<file path="src/rtl/otter_enc_pkg.sv">
// Shared types and RV32I encoding constants for the OTTER instruction encoder.
package otter_enc_pkg;

    typedef enum logic [3:0] {
        OP_ADD  = 4'd0,
        OP_XOR  = 4'd1,
        OP_SLT  = 4'd2,
        OP_ADDI = 4'd3,
        OP_SLLI = 4'd4,
        OP_BEQ  = 4'd5,
        OP_LUI  = 4'd6,
        OP_JAL  = 4'd7
    } enc_op_t;

    typedef enum logic [1:0] {
        S_IDLE  = 2'd0,
        S_WRITE = 2'd1,
        S_DONE  = 2'd2
    } enc_state_t;

    localparam logic [6:0] OPC_OP     = 7'b0110011;
    localparam logic [6:0] OPC_OP_IMM = 7'b0010011;
    localparam logic [6:0] OPC_BRANCH = 7'b1100011;
    localparam logic [6:0] OPC_LUI    = 7'b0110111;
    localparam logic [6:0] OPC_JAL    = 7'b1101111;

    localparam logic [2:0] F3_ADD  = 3'b000;
    localparam logic [2:0] F3_XOR  = 3'b100;
    localparam logic [2:0] F3_SLT  = 3'b010;
    localparam logic [2:0] F3_ADDI = 3'b000;
    localparam logic [2:0] F3_SLLI = 3'b001;
    localparam logic [2:0] F3_BEQ  = 3'b000;

    localparam logic [6:0] F7_ZERO = 7'b0000000;

    localparam logic [31:0] NOP_WORD = 32'h0000_0013;

endpackage

</file>
<file path="src/rtl/enc_imm_fmt.sv">
// Places a request immediate into its RV32I bit positions and flags out-of-range values.
// Range checking is compiled in only when ENCODER_RANGE_CHECK_EN is defined.
module enc_imm_fmt
    import otter_enc_pkg::*;
(
    input  logic [3:0]  req_op,
    input  logic [31:0] req_imm,
    output logic [31:0] imm_bits,
    output logic        imm_err
);

    enc_op_t op;

    assign op = enc_op_t'(req_op);

    always_comb begin
        imm_bits = '0;
        case (op)
            OP_ADDI: imm_bits = {req_imm[11:0], 20'b0};
            OP_SLLI: imm_bits = {F7_ZERO, req_imm[4:0], 20'b0};
            OP_BEQ:  imm_bits = {req_imm[12], req_imm[10:5], 13'b0,
                                 req_imm[4:1], req_imm[11], 7'b0};
            OP_LUI:  imm_bits = {req_imm[31:12], 12'b0};
            OP_JAL:  imm_bits = {req_imm[20], req_imm[10:1], req_imm[11],
                                 req_imm[19:12], 12'b0};
            default: imm_bits = '0;
        endcase
    end

`ifdef ENCODER_RANGE_CHECK_EN
    logic signed [31:0] simm;

    assign simm = $signed(req_imm);

    always_comb begin
        imm_err = 1'b0;
        case (op)
            OP_ADDI: imm_err = (simm < -2048) || (simm > 2047);
            // unsigned compare also rejects negative shift amounts
            OP_SLLI: imm_err = (req_imm > 32'd31);
            OP_BEQ:  imm_err = req_imm[0] || (simm < -4096) || (simm > 4094);
            OP_JAL:  imm_err = req_imm[0] || (simm < -1048576) || (simm > 1048574);
            OP_LUI:  imm_err = (req_imm[11:0] != 12'd0);
            default: imm_err = 1'b0;
        endcase
    end
`else
    assign imm_err = 1'b0;
`endif

endmodule

</file>
<file path="src/rtl/otter_instr_encoder.sv">
// Encodes RV32I instruction requests and streams the words into instruction memory.
// Optional immediate range checking: define ENCODER_RANGE_CHECK_EN.
module otter_instr_encoder
    import otter_enc_pkg::*;
(
    input  logic        CLK,
    input  logic        RST,
    input  logic        start,
    input  logic        req_valid,
    output logic        req_ready,
    input  logic [3:0]  req_op,
    input  logic [4:0]  req_rd,
    input  logic [4:0]  req_rs1,
    input  logic [4:0]  req_rs2,
    input  logic [31:0] req_imm,
    input  logic        req_last,
    output logic        mem_we,
    output logic [13:0] mem_addr,
    output logic [31:0] mem_wdata,
    input  logic        mem_ready,
    output logic        done,
    output logic        err_imm,
    output logic [14:0] count
);

    enc_state_t state, state_nxt;
    enc_op_t    op;
    logic [31:0] imm_bits;
    logic        imm_err;
    logic [31:0] enc_word;
    logic        enc_err;
    logic        last_q;
    logic        accept;
    logic        write_done;

    enc_imm_fmt u_imm_fmt (
        .req_op   (req_op),
        .req_imm  (req_imm),
        .imm_bits (imm_bits),
        .imm_err  (imm_err)
    );

    assign op = enc_op_t'(req_op);

    // Unused register fields are forced to zero per instruction format.
    always_comb begin
        enc_word = NOP_WORD;
        enc_err  = imm_err;
        case (op)
            OP_ADD:  enc_word = {F7_ZERO, req_rs2, req_rs1, F3_ADD, req_rd, OPC_OP};
            OP_XOR:  enc_word = {F7_ZERO, req_rs2, req_rs1, F3_XOR, req_rd, OPC_OP};
            OP_SLT:  enc_word = {F7_ZERO, req_rs2, req_rs1, F3_SLT, req_rd, OPC_OP};
            OP_ADDI: enc_word = imm_bits | {12'b0, req_rs1, F3_ADDI, req_rd, OPC_OP_IMM};
            OP_SLLI: enc_word = imm_bits | {12'b0, req_rs1, F3_SLLI, req_rd, OPC_OP_IMM};
            OP_BEQ:  enc_word = imm_bits | {7'b0, req_rs2, req_rs1, F3_BEQ, 5'b0, OPC_BRANCH};
            OP_LUI:  enc_word = imm_bits | {20'b0, req_rd, OPC_LUI};
            OP_JAL:  enc_word = imm_bits | {20'b0, req_rd, OPC_JAL};
            default: begin
                enc_word = NOP_WORD;
                enc_err  = 1'b1;
            end
        endcase
    end

    assign accept     = (state == S_IDLE) && req_valid && !start;
    assign write_done = (state == S_WRITE) && mem_ready && !start;

    always_ff @(posedge CLK or posedge RST) begin
        if (RST) begin
            state <= S_IDLE;
        end else begin
            state <= state_nxt;
        end
    end

    always_comb begin
        state_nxt = state;
        if (start) begin
            state_nxt = S_IDLE;
        end else begin
            case (state)
                S_IDLE:  if (req_valid) state_nxt = S_WRITE;
                S_WRITE: if (mem_ready) state_nxt = last_q ? S_DONE : S_IDLE;
                S_DONE:  state_nxt = S_DONE;
                default: state_nxt = S_IDLE;
            endcase
        end
    end

    always_comb begin
        req_ready = 1'b0;
        mem_we    = 1'b0;
        done      = 1'b0;
        case (state)
            S_IDLE:  req_ready = !start;
            S_WRITE: mem_we    = 1'b1;
            S_DONE:  done      = 1'b1;
            default: ;
        endcase
    end

    always_ff @(posedge CLK or posedge RST) begin
        if (RST) begin
            mem_addr  <= '0;
            mem_wdata <= '0;
            count     <= '0;
            err_imm   <= 1'b0;
            last_q    <= 1'b0;
        end else if (start) begin
            mem_addr <= '0;
            count    <= '0;
            err_imm  <= 1'b0;
        end else begin
            if (accept) begin
                mem_wdata <= enc_word;
                last_q    <= req_last;
                err_imm   <= err_imm | enc_err;
            end
            if (write_done) begin
                mem_addr <= mem_addr + 14'd1;
                if (count != '1) begin
                    count <= count + 15'd1;
                end
            end
        end
    end

endmodule
</file>
<file path="config.mk">
export PLATFORM = ihp-sg13g2
export DESIGN_NAME = otter_instr_encoder
export DESIGN_NICKNAME = d
export VERILOG_FILES = /design/src/rtl/otter_enc_pkg.sv /design/src/rtl/enc_imm_fmt.sv /design/src/rtl/otter_instr_encoder.sv
export SDC_FILE = /design/constraint.sdc
export NUM_CORES = 1
export LEC_CHECK = 0
export ABC_AREA = 0
export BUFFER_PORTS_ARGS = -buffer_cell sg13g2_buf_2
export CELL_PAD_IN_SITES_DETAIL_PLACEMENT = 2
export CELL_PAD_IN_SITES_GLOBAL_PLACEMENT = 2
export CORE_ASPECT_RATIO = 1.2
export CORE_MARGIN = 17
export CORE_UTILIZATION = 30
export DETAILED_ROUTE_END_ITERATION = 7
export PLACE_DENSITY_LB_ADDON = 0.1
export SYNTH_ARGS = -nofsm -noshare
export SYNTH_HDL_FRONTEND = slang
export SYNTH_HIERARCHICAL = 1
export SYNTH_SLANG_ARGS = --single-unit
</file>
<file path="constraint.sdc">
create_clock -name CLK -period 3.77 [get_ports CLK]
set_input_delay 0.377 -clock CLK [delete_from_list [all_inputs] [get_ports CLK]]
set_output_delay 0.377 -clock CLK [all_outputs]
set_load 0.05 [all_outputs]
</file>
After elaboration in Yosys (flattened, before gate mapping):

Index checks and enable logic that the tools add are counted.

* register bits after elaboration: 65
* output and inout port bits: 65
* logic and storage cells: 59
* input bits: 57

* reductions and logical operators: 14
* mux-type cells: 18
* add/subtract/negate cells: 2
* bitwise operators: 7
* equality and inequality tests: 12

Operator list (count)
* $pmux W32 S8: 1
* $pmux W32 S5: 1
* $or A32 B12 Y32: 2
* $or A32 B20 Y32: 2
* $mux W15: 3
* $or A32 B25 Y32: 1
* $mux W14: 2
* $eq A4 B3 Y1 const B: 4
* $add A15 B1 Y15 const B: 1
* $ne A15 B15 Y1 const B: 1
* $add A14 B1 Y14 const B: 1
* $eq A4 B2 Y1 const B: 2
* $mux W2: 4
* $reduce_or A8 Y1: 1
* $mux W1: 6
* $ne A3 B3 Y1 const B: 2
* $pmux W2 S3: 1
* $reduce_and A2 Y1: 3
* $reduce_bool A2 Y1: 3
* $eq A4 B1 Y1 const B: 1
* $logic_and A1 B1 Y1: 4
* $logic_not A4 Y1: 1
* $eq A2 B1 Y1 const B: 1
* $eq A2 B2 Y1 const B: 1
* other kinds (4): 4

Longest topological paths before layout:

Gate-level depths: netlist of the first run.

* word-level depth: 6
* gate-level depth with buffers: 7

By module:

The synthesis of the first run kept the hierarchy.

By module, submodules not included
* otter_instr_encoder: times used 1, area each 5751.0 sq um, cells each 342
* enc_imm_fmt: times used 1, area each 915.9 sq um, cells each 90

Worst setup path after synthesis of the first run:

No wires, ideal clock.

* kind: input -> register
* start point: input port start
* end point: register mem_wdata[15]
* setup slack: 2.093 ns
* data required time: 3.641 ns
* arrival time: 1.548 ns
* cell stages on the path: 6
* cells stage by stage: buf_4 nor3_1 and2_1 buf_2 nand2_1 o21ai_1

* longest elaborated chain between the ends: 3
* elaborated cells on any way between the ends: 4
* classes of those cells: bitwise (1); reduce/logical (3)

RTL lines
* start: declaration: RTL line otter_instr_encoder.sv:8 `input logic start,`
* $logic_not A1 Y1: RTL line otter_instr_encoder.sv:65 `assign accept = (state == S_IDLE) && req_valid && !start;`
* $logic_and A1 B1 Y1: RTL line otter_instr_encoder.sv:65
* $reduce_and A2 Y1 (no line) *
* end signal: assignment: RTL line otter_instr_encoder.sv:115 `mem_wdata <= enc_word;`
* end: declaration: RTL line otter_instr_encoder.sv:19 `output logic [31:0] mem_wdata,`

Mark *: on every way between the ends. The rest lies on a longest branch, timed or not.
A chain may end at the register's enable or synchronous reset.

Worst setup path after layout of the first run:

* start point: register state[0]
* end point: register mem_addr[13]

* longest elaborated chain between the ends: 4

RTL lines
* start: declaration: RTL line otter_instr_encoder.sv:26 `enc_state_t state, state_nxt;`
* start signal: assignment: RTL line otter_instr_encoder.sv:72 `state <= state_nxt;`
* $eq A2 B1 Y1: RTL line otter_instr_encoder.sv:66 `assign write_done = (state == S_WRITE) && mem_ready && !start;`
* $logic_and A1 B1 Y1 (2 in series): RTL line otter_instr_encoder.sv:66
* $reduce_bool A2 Y1 (no line)
* end signal: assignment: RTL line otter_instr_encoder.sv:120 `mem_addr <= mem_addr + 14'd1;`
* end: declaration: RTL line otter_instr_encoder.sv:18 `output logic [13:0] mem_addr,`

Every way passes these cells.

==> results of run 1 <==
==> layer usage <==
metal / up-vias / global-route usage (%)
Metal1: 1846 / -
Metal2: 1644 / 18.5
Metal3: 24 / 11.6
Metal4: 0 / 0
Metal5: - / 0
==> where the power goes <==
part | switching (W) | internal, W | total [W]
Clock | 0.000242 | 0.000633 | 0.000876
Sequential | 0.0000180 | 0.000974 | 0.000992
Combinational | 0.000153 | 0.0000750 | 0.000228
==> cells in the final DEF (no fill, tap or decap), types with 9 or more instances in the layout <==
cell	instances
buf_1	37
nor2_1	27
a21oi_1	27
dfrbpq_1	64
a22oi_1	27
inv_1	23
nand2_1	39
buf_16	16
nand3_1	10
nor3_1	13
o21ai_1	42
nand4_1	9
and2_1	27
nand3b_1	16
nor2b_1	16
mux2_1	10
buf_2	121
==> how the worst max path moves through the flow <==
stage	from	endpoint
global placement	mem_ready	mem_addr[13]
finish	state[0]	mem_addr[13]
detailed placement	mem_ready	mem_addr[12]
global route	state[0]	mem_addr[12]
CTS	state[0]	mem_addr[12]
floorplan	RST	count[0]
==> sequential cells by signal, summed over array words and instances, names as in the netlist <==
signal	count
last_q	1
state	2
mem_wdata	31
count	15
err_imm	1
mem_addr	14
==> final cells by class <==
class,count,area [sq um]
Sequential cell,64,3140
Tie cell,6,43.5
Fill cell,1489,13000
Timing Repair Buffer,158,1370
Clock buffer,17,749
Inverter,23,125
Multi-Input combinational cell,314,3110
==> per-stage QoR <==
step / setup slack (ns) / cells / power, W
after floorplan: 2.06 / 435 / 0.00115
after global placement: 2.06 / 565 / 0.00123
after detailed placement: 2.01 / 565 / 0.00123
after CTS: 2.22 / 582 / 0.00212
after global routing: 2.13 / 582 / 0.00216
final: 2.24 / 582 / 0.00210
==> worst reg2reg max path, stage by stage (launching register included) <==
cell and delay [ns]:
dfrbpq_1 0.22, nand3b_1 0.27, buf_1 0.20, or3_2 0.20
buf_1 0.16, nor4_2 0.18, mux2_1 0.19
==> qor.txt, run 1 <==
Clock Sinks = 64
Avg WL per Cell = 30.5 um
initial antenna violation count = 0
die outline width = 170 um
Min Clock Period, post-route = 1.53 ns
outcome = finished, violations left
Worst Hold Class = register to register
Critical Path Max Stage Delay = 0.27 ns
Final Hold Viols = 0
Die H = 197 um
Final Util = 39.7%
largest net degree at the start of global routing = 17
DR vias = 3,514
top cell family by delay on the critical path = simple AND/OR/NAND/NOR gates
Worst path slowest cell = nand3b_1
max-fanout violation count = 1
R2R setup slack = 2.24 ns
hold_sp = mem_wdata[25]
Metal2 wire length = 9.77 mm
r2r endpoint = mem_addr[13]
critical path class = register to register
core region area = 21,500 sq um
GPL Wtd Cong = 0.584
Max Fclk = 655 MHz
Final ANT Viol Nets = 0
critical path fanouts, max = 8
Final Max Slew Viols = 0
Layout area overhead = 28.2%
RSZ-0062 raised after global routing = false
worst slew pin tran = 0.386 ns
CTS root buf = buf_8
post_cts resized = 0
reg-to-reg startpoint = state[0]
Hold Path Sink = mem_wdata[25]
# hold bufs at CTS = 0
Initial Util = 31.0%
setup violators final = 0
hold path cells = 2
Worst Path Arrival = 1.70 ns
area of the mapped netlist = 6650 sq um
drc violations = 0
grt ovf = 0
CTS tree = done
max_cap viols = 0
fin crit share = 40.5%
DP Wirelength = 14.5 mm
IO buf count = 121
Area after DPL = 7780 sq um
global-route wire length before repair = 27.7 mm
clk slew on worst S/H paths = 0.03 ns
die area = 33,500 sq um
GRT Util Overall = 7.36%
CP most frequent cell = buf_1
CTS Buf Count = 17
failing checks = fanout limit
Row Count = 42
clk buf depth = 2
critical path depth = 6
Max-slew headroom = 84.6%
via/cell ratio = 6.04
Worst VDD drop = 2100 uV
worst hold slack = 0.284 ns
CP Cell Sequence = nand3b_1, buf_1, or3_2, buf_1, nor4_2, mux2_1
Pre-antenna DRT Iters = 4
vias in the first global route = 3,983
Critical Path End Type = register
Setup crit start kind = register
H-tree depth = 4
Iteration-0 DRC Markers = 112
# nets final = 641
Syn Area/Cell = 15.5 sq um
drt total wl = 17.7 mm
# Post-CTS Setup Buffers = 0
Well Taps = 0
wire length on Metal3 = 7.88 mm
number of buffers and inverters on the critical path = 2
Reg2Reg Depth = 6
Metal4 wire length = 106 um
Synthesis Warnings = 4
latest clock arrival within the worst-skew pair = 0.29 ns
PwrDens = 246 nW/um^2
Lkg Pwr = 839 nW
Gate Count Post-Synth = 430
share of layout cells above drive strength 1 = 25.6%
# IOs = 122
Critical Path RT = 3.94 ns
# diodes = 0
Worst Skew = 0.00521 ns
max layer used = Metal4
setup TNS = 0 ns
Final Instance Area = 8530 sq um
Note: power is estimated with default switching activity, not from simulation.
==> inputs of run 2 (changes only) <==
--- a/config.mk
+++ b/config.mk
@@ -5,13 +5,13 @@
 export SDC_FILE = /design/constraint.sdc
 export NUM_CORES = 1
 export LEC_CHECK = 0
-export ABC_AREA = 0
+export ABC_AREA = 1
 export BUFFER_PORTS_ARGS = -buffer_cell sg13g2_buf_2
 export CELL_PAD_IN_SITES_DETAIL_PLACEMENT = 2
 export CELL_PAD_IN_SITES_GLOBAL_PLACEMENT = 2
 export CORE_ASPECT_RATIO = 1.2
 export CORE_MARGIN = 17
-export CORE_UTILIZATION = 30
+export CORE_UTILIZATION = 28
 export DETAILED_ROUTE_END_ITERATION = 7
 export PLACE_DENSITY_LB_ADDON = 0.1
 export SYNTH_ARGS = -nofsm -noshare
==> constraint.sdc (replaced) <==
create_clock -name CLK -period 1.3 [get_ports CLK]
set_input_delay 0.13 -clock CLK [delete_from_list [all_inputs] [get_ports CLK]]
set_output_delay 0.13 -clock CLK [all_outputs]
set_load 0.05 [all_outputs]
==> qor.txt, run 2 <==
CTS tree = done
GRT Util Overall = 7.74%
Synthesis Warnings = 4
FF/Latch Area = 3150 sq um
failing checks = fanout limit, setup timing
clk buf depth = 2
Final Hold Viols = 0
Layout area overhead = 43.8%
final total power = 0.00657 W
commonest non-fill, non-tap cell in the layout = buf_2
IO buf count = 121
fin crit share = 121%
R2R setup slack = -0.27 ns
H-tree depth = 4
via/cell ratio = 5.37
Min Clock Period, post-route = 1.57 ns
Syn Area/Cell = 13.9 sq um
hold path cells = 2
Worst VDD drop = 17,800 uV
DP Wirelength = 14.9 mm
Initial Util = 29.1%
Setup crit start kind = register
latest clock arrival within the worst-skew pair = 0.30 ns
# placed instances = 632
Final Instance Area = 9060 sq um
GPL Wtd Cong = 0.571
Gate Count Post-Synth = 454
Largest register FFs = 31
Area after DPL = 7830 sq um
Final ANT Viol Nets = 0
Clock Sinks = 64
largest net degree at the start of global routing = 17
critical path fanouts, max = 5
die area = 33,900 sq um
initial antenna violation count = 0
grt ovf = 0
Pre-antenna DRT Iters = 4
setup violators final = 17
Avg WL per Cell = 27.7 um
fill count = 1,536
max_cap viols = 0
Final Util = 41.8%
area of the mapped netlist = 6300 sq um
drt total wl = 19.1 mm
max-fanout violation count = 1
vias in the first global route = 4,126
most frequent cells in the layout = 133 x buf_2, 97 x buf_1, 80 x nand2_1
Max-slew headroom = 90.0%
die outline width = 171 um
Critical Path RT = 1.48 ns
final worst setup slack = -0.273 ns
Row Count = 42
Metal3 usage = 11.8%
GR Util Metal4 = 0%
drc violations = 0
share of layout cells above drive strength 1 = 30.5%
Lkg Pwr = 816 nW
grt peak-use layer = Metal2
outcome = finished, violations left
Worst Skew = 0.00947 ns
worst slew pin tran = 0.250 ns
clk slew on worst S/H paths = 0.03 ns
Most flops, register = mem_wdata
PwrDens = 726 nW/um^2
Iteration-0 DRC Markers = 156
critical path class = register to register
Top Registers = mem_wdata x31, count x15, mem_addr x14
multi-input logic area = 2800 sq um
Reg2Reg Depth = 12
Final Max Slew Viols = 0
# nets final = 733
CTS root buf = buf_8
Worst Path Arrival = 1.75 ns
CTS Buf Count = 17
# IOs = 122
Critical Path End Type = register
Non-Filler Instances = 689
global-route wire length before repair = 29.2 mm
RSZ-0062 raised after global routing = true
Die H = 198 um
GR Util Metal2 = 19.9%
Max Fclk = 636 MHz
Worst Hold Class = input pin to register
worst hold slack = 0.0481 ns
Well Taps = 0
# diodes = 0
core region area = 21,600 sq um
DR vias = 3,698
-- run 2: changes by cell type in the layout (fill, tap and decap cells not counted), moves of 13 or more --
cell	before	now
buf_1	37	97
nand2_1	39	80
and2_1	27	1
inv_1	23	46
nand2_2	1	23
nor2_1	27	47
nand3b_1	16	0
nand3_1	10	25
a22oi_1	27	14
-- run 2: metal layers --
metal   vias up  wire length, um
Metal5        -                0
Metal2     1709            10800
Metal4        0               26
Metal1     1977                -
Metal3       12             8260
-- run 2: final timing paths --
check | startpoint | end
hold reg to reg | mem_wdata[28] | mem_wdata[28]
max in group asynchronous | RST | mem_addr[11]
setup / recovery | count[1] | count[1]
hold / removal | req_last | last_q
min in group asynchronous | RST | count[4]
setup reg to reg | count[1] | count[1]
-- run 2: power by group --
group | switching (W) | internal [W] | total [W]
combinational | 0.000606 | 0.000277 | 0.000884
clock | 0.000773 | 0.00197 | 0.00274
sequential | 0.0000568 | 0.00289 | 0.00295
total | 0.00144 | 0.00514 | 0.00657
-- run 2: final cells by class --
class / instances / area share [%]
timing repair buffer: 219 / 20.9
tie: 6 / 0.481
multi-input combinational: 314 / 30.9
inverter: 54 / 3.45
sequential: 64 / 34.7
clock buffer: 32 / 9.48
-- run 2: repair_timing --
item	in CTS	in global routing
gates resized for setup	6	37
setup endpoints to repair	17	40
hold buffers	0	0
pin swaps	4	9
setup buffers	26	13
-- run 2: critical path, stage by stage, from the launching register on --
cell      delay, ns
dfrbpq_2       0.19
nand2_2        0.06
nor3_2         0.10
nand4_1        0.18
nor3_2         0.15
nand3_1        0.15
nor3_2         0.11
nand3_1        0.13
nand2_2        0.09
nand2_2        0.10
buf_8          0.10
nand2_1        0.04
nand2_1        0.05
-- run 2: per-stage QoR --
stage	setup TNS [ns]	setup slack, ns
finish	-3.66	-0.273
global route	-6.46	-0.426
CTS	-2.60	-0.207
detailed placement	-2.43	-0.177
global placement	-1.20	-0.0922
floorplan	-6.77	-0.494
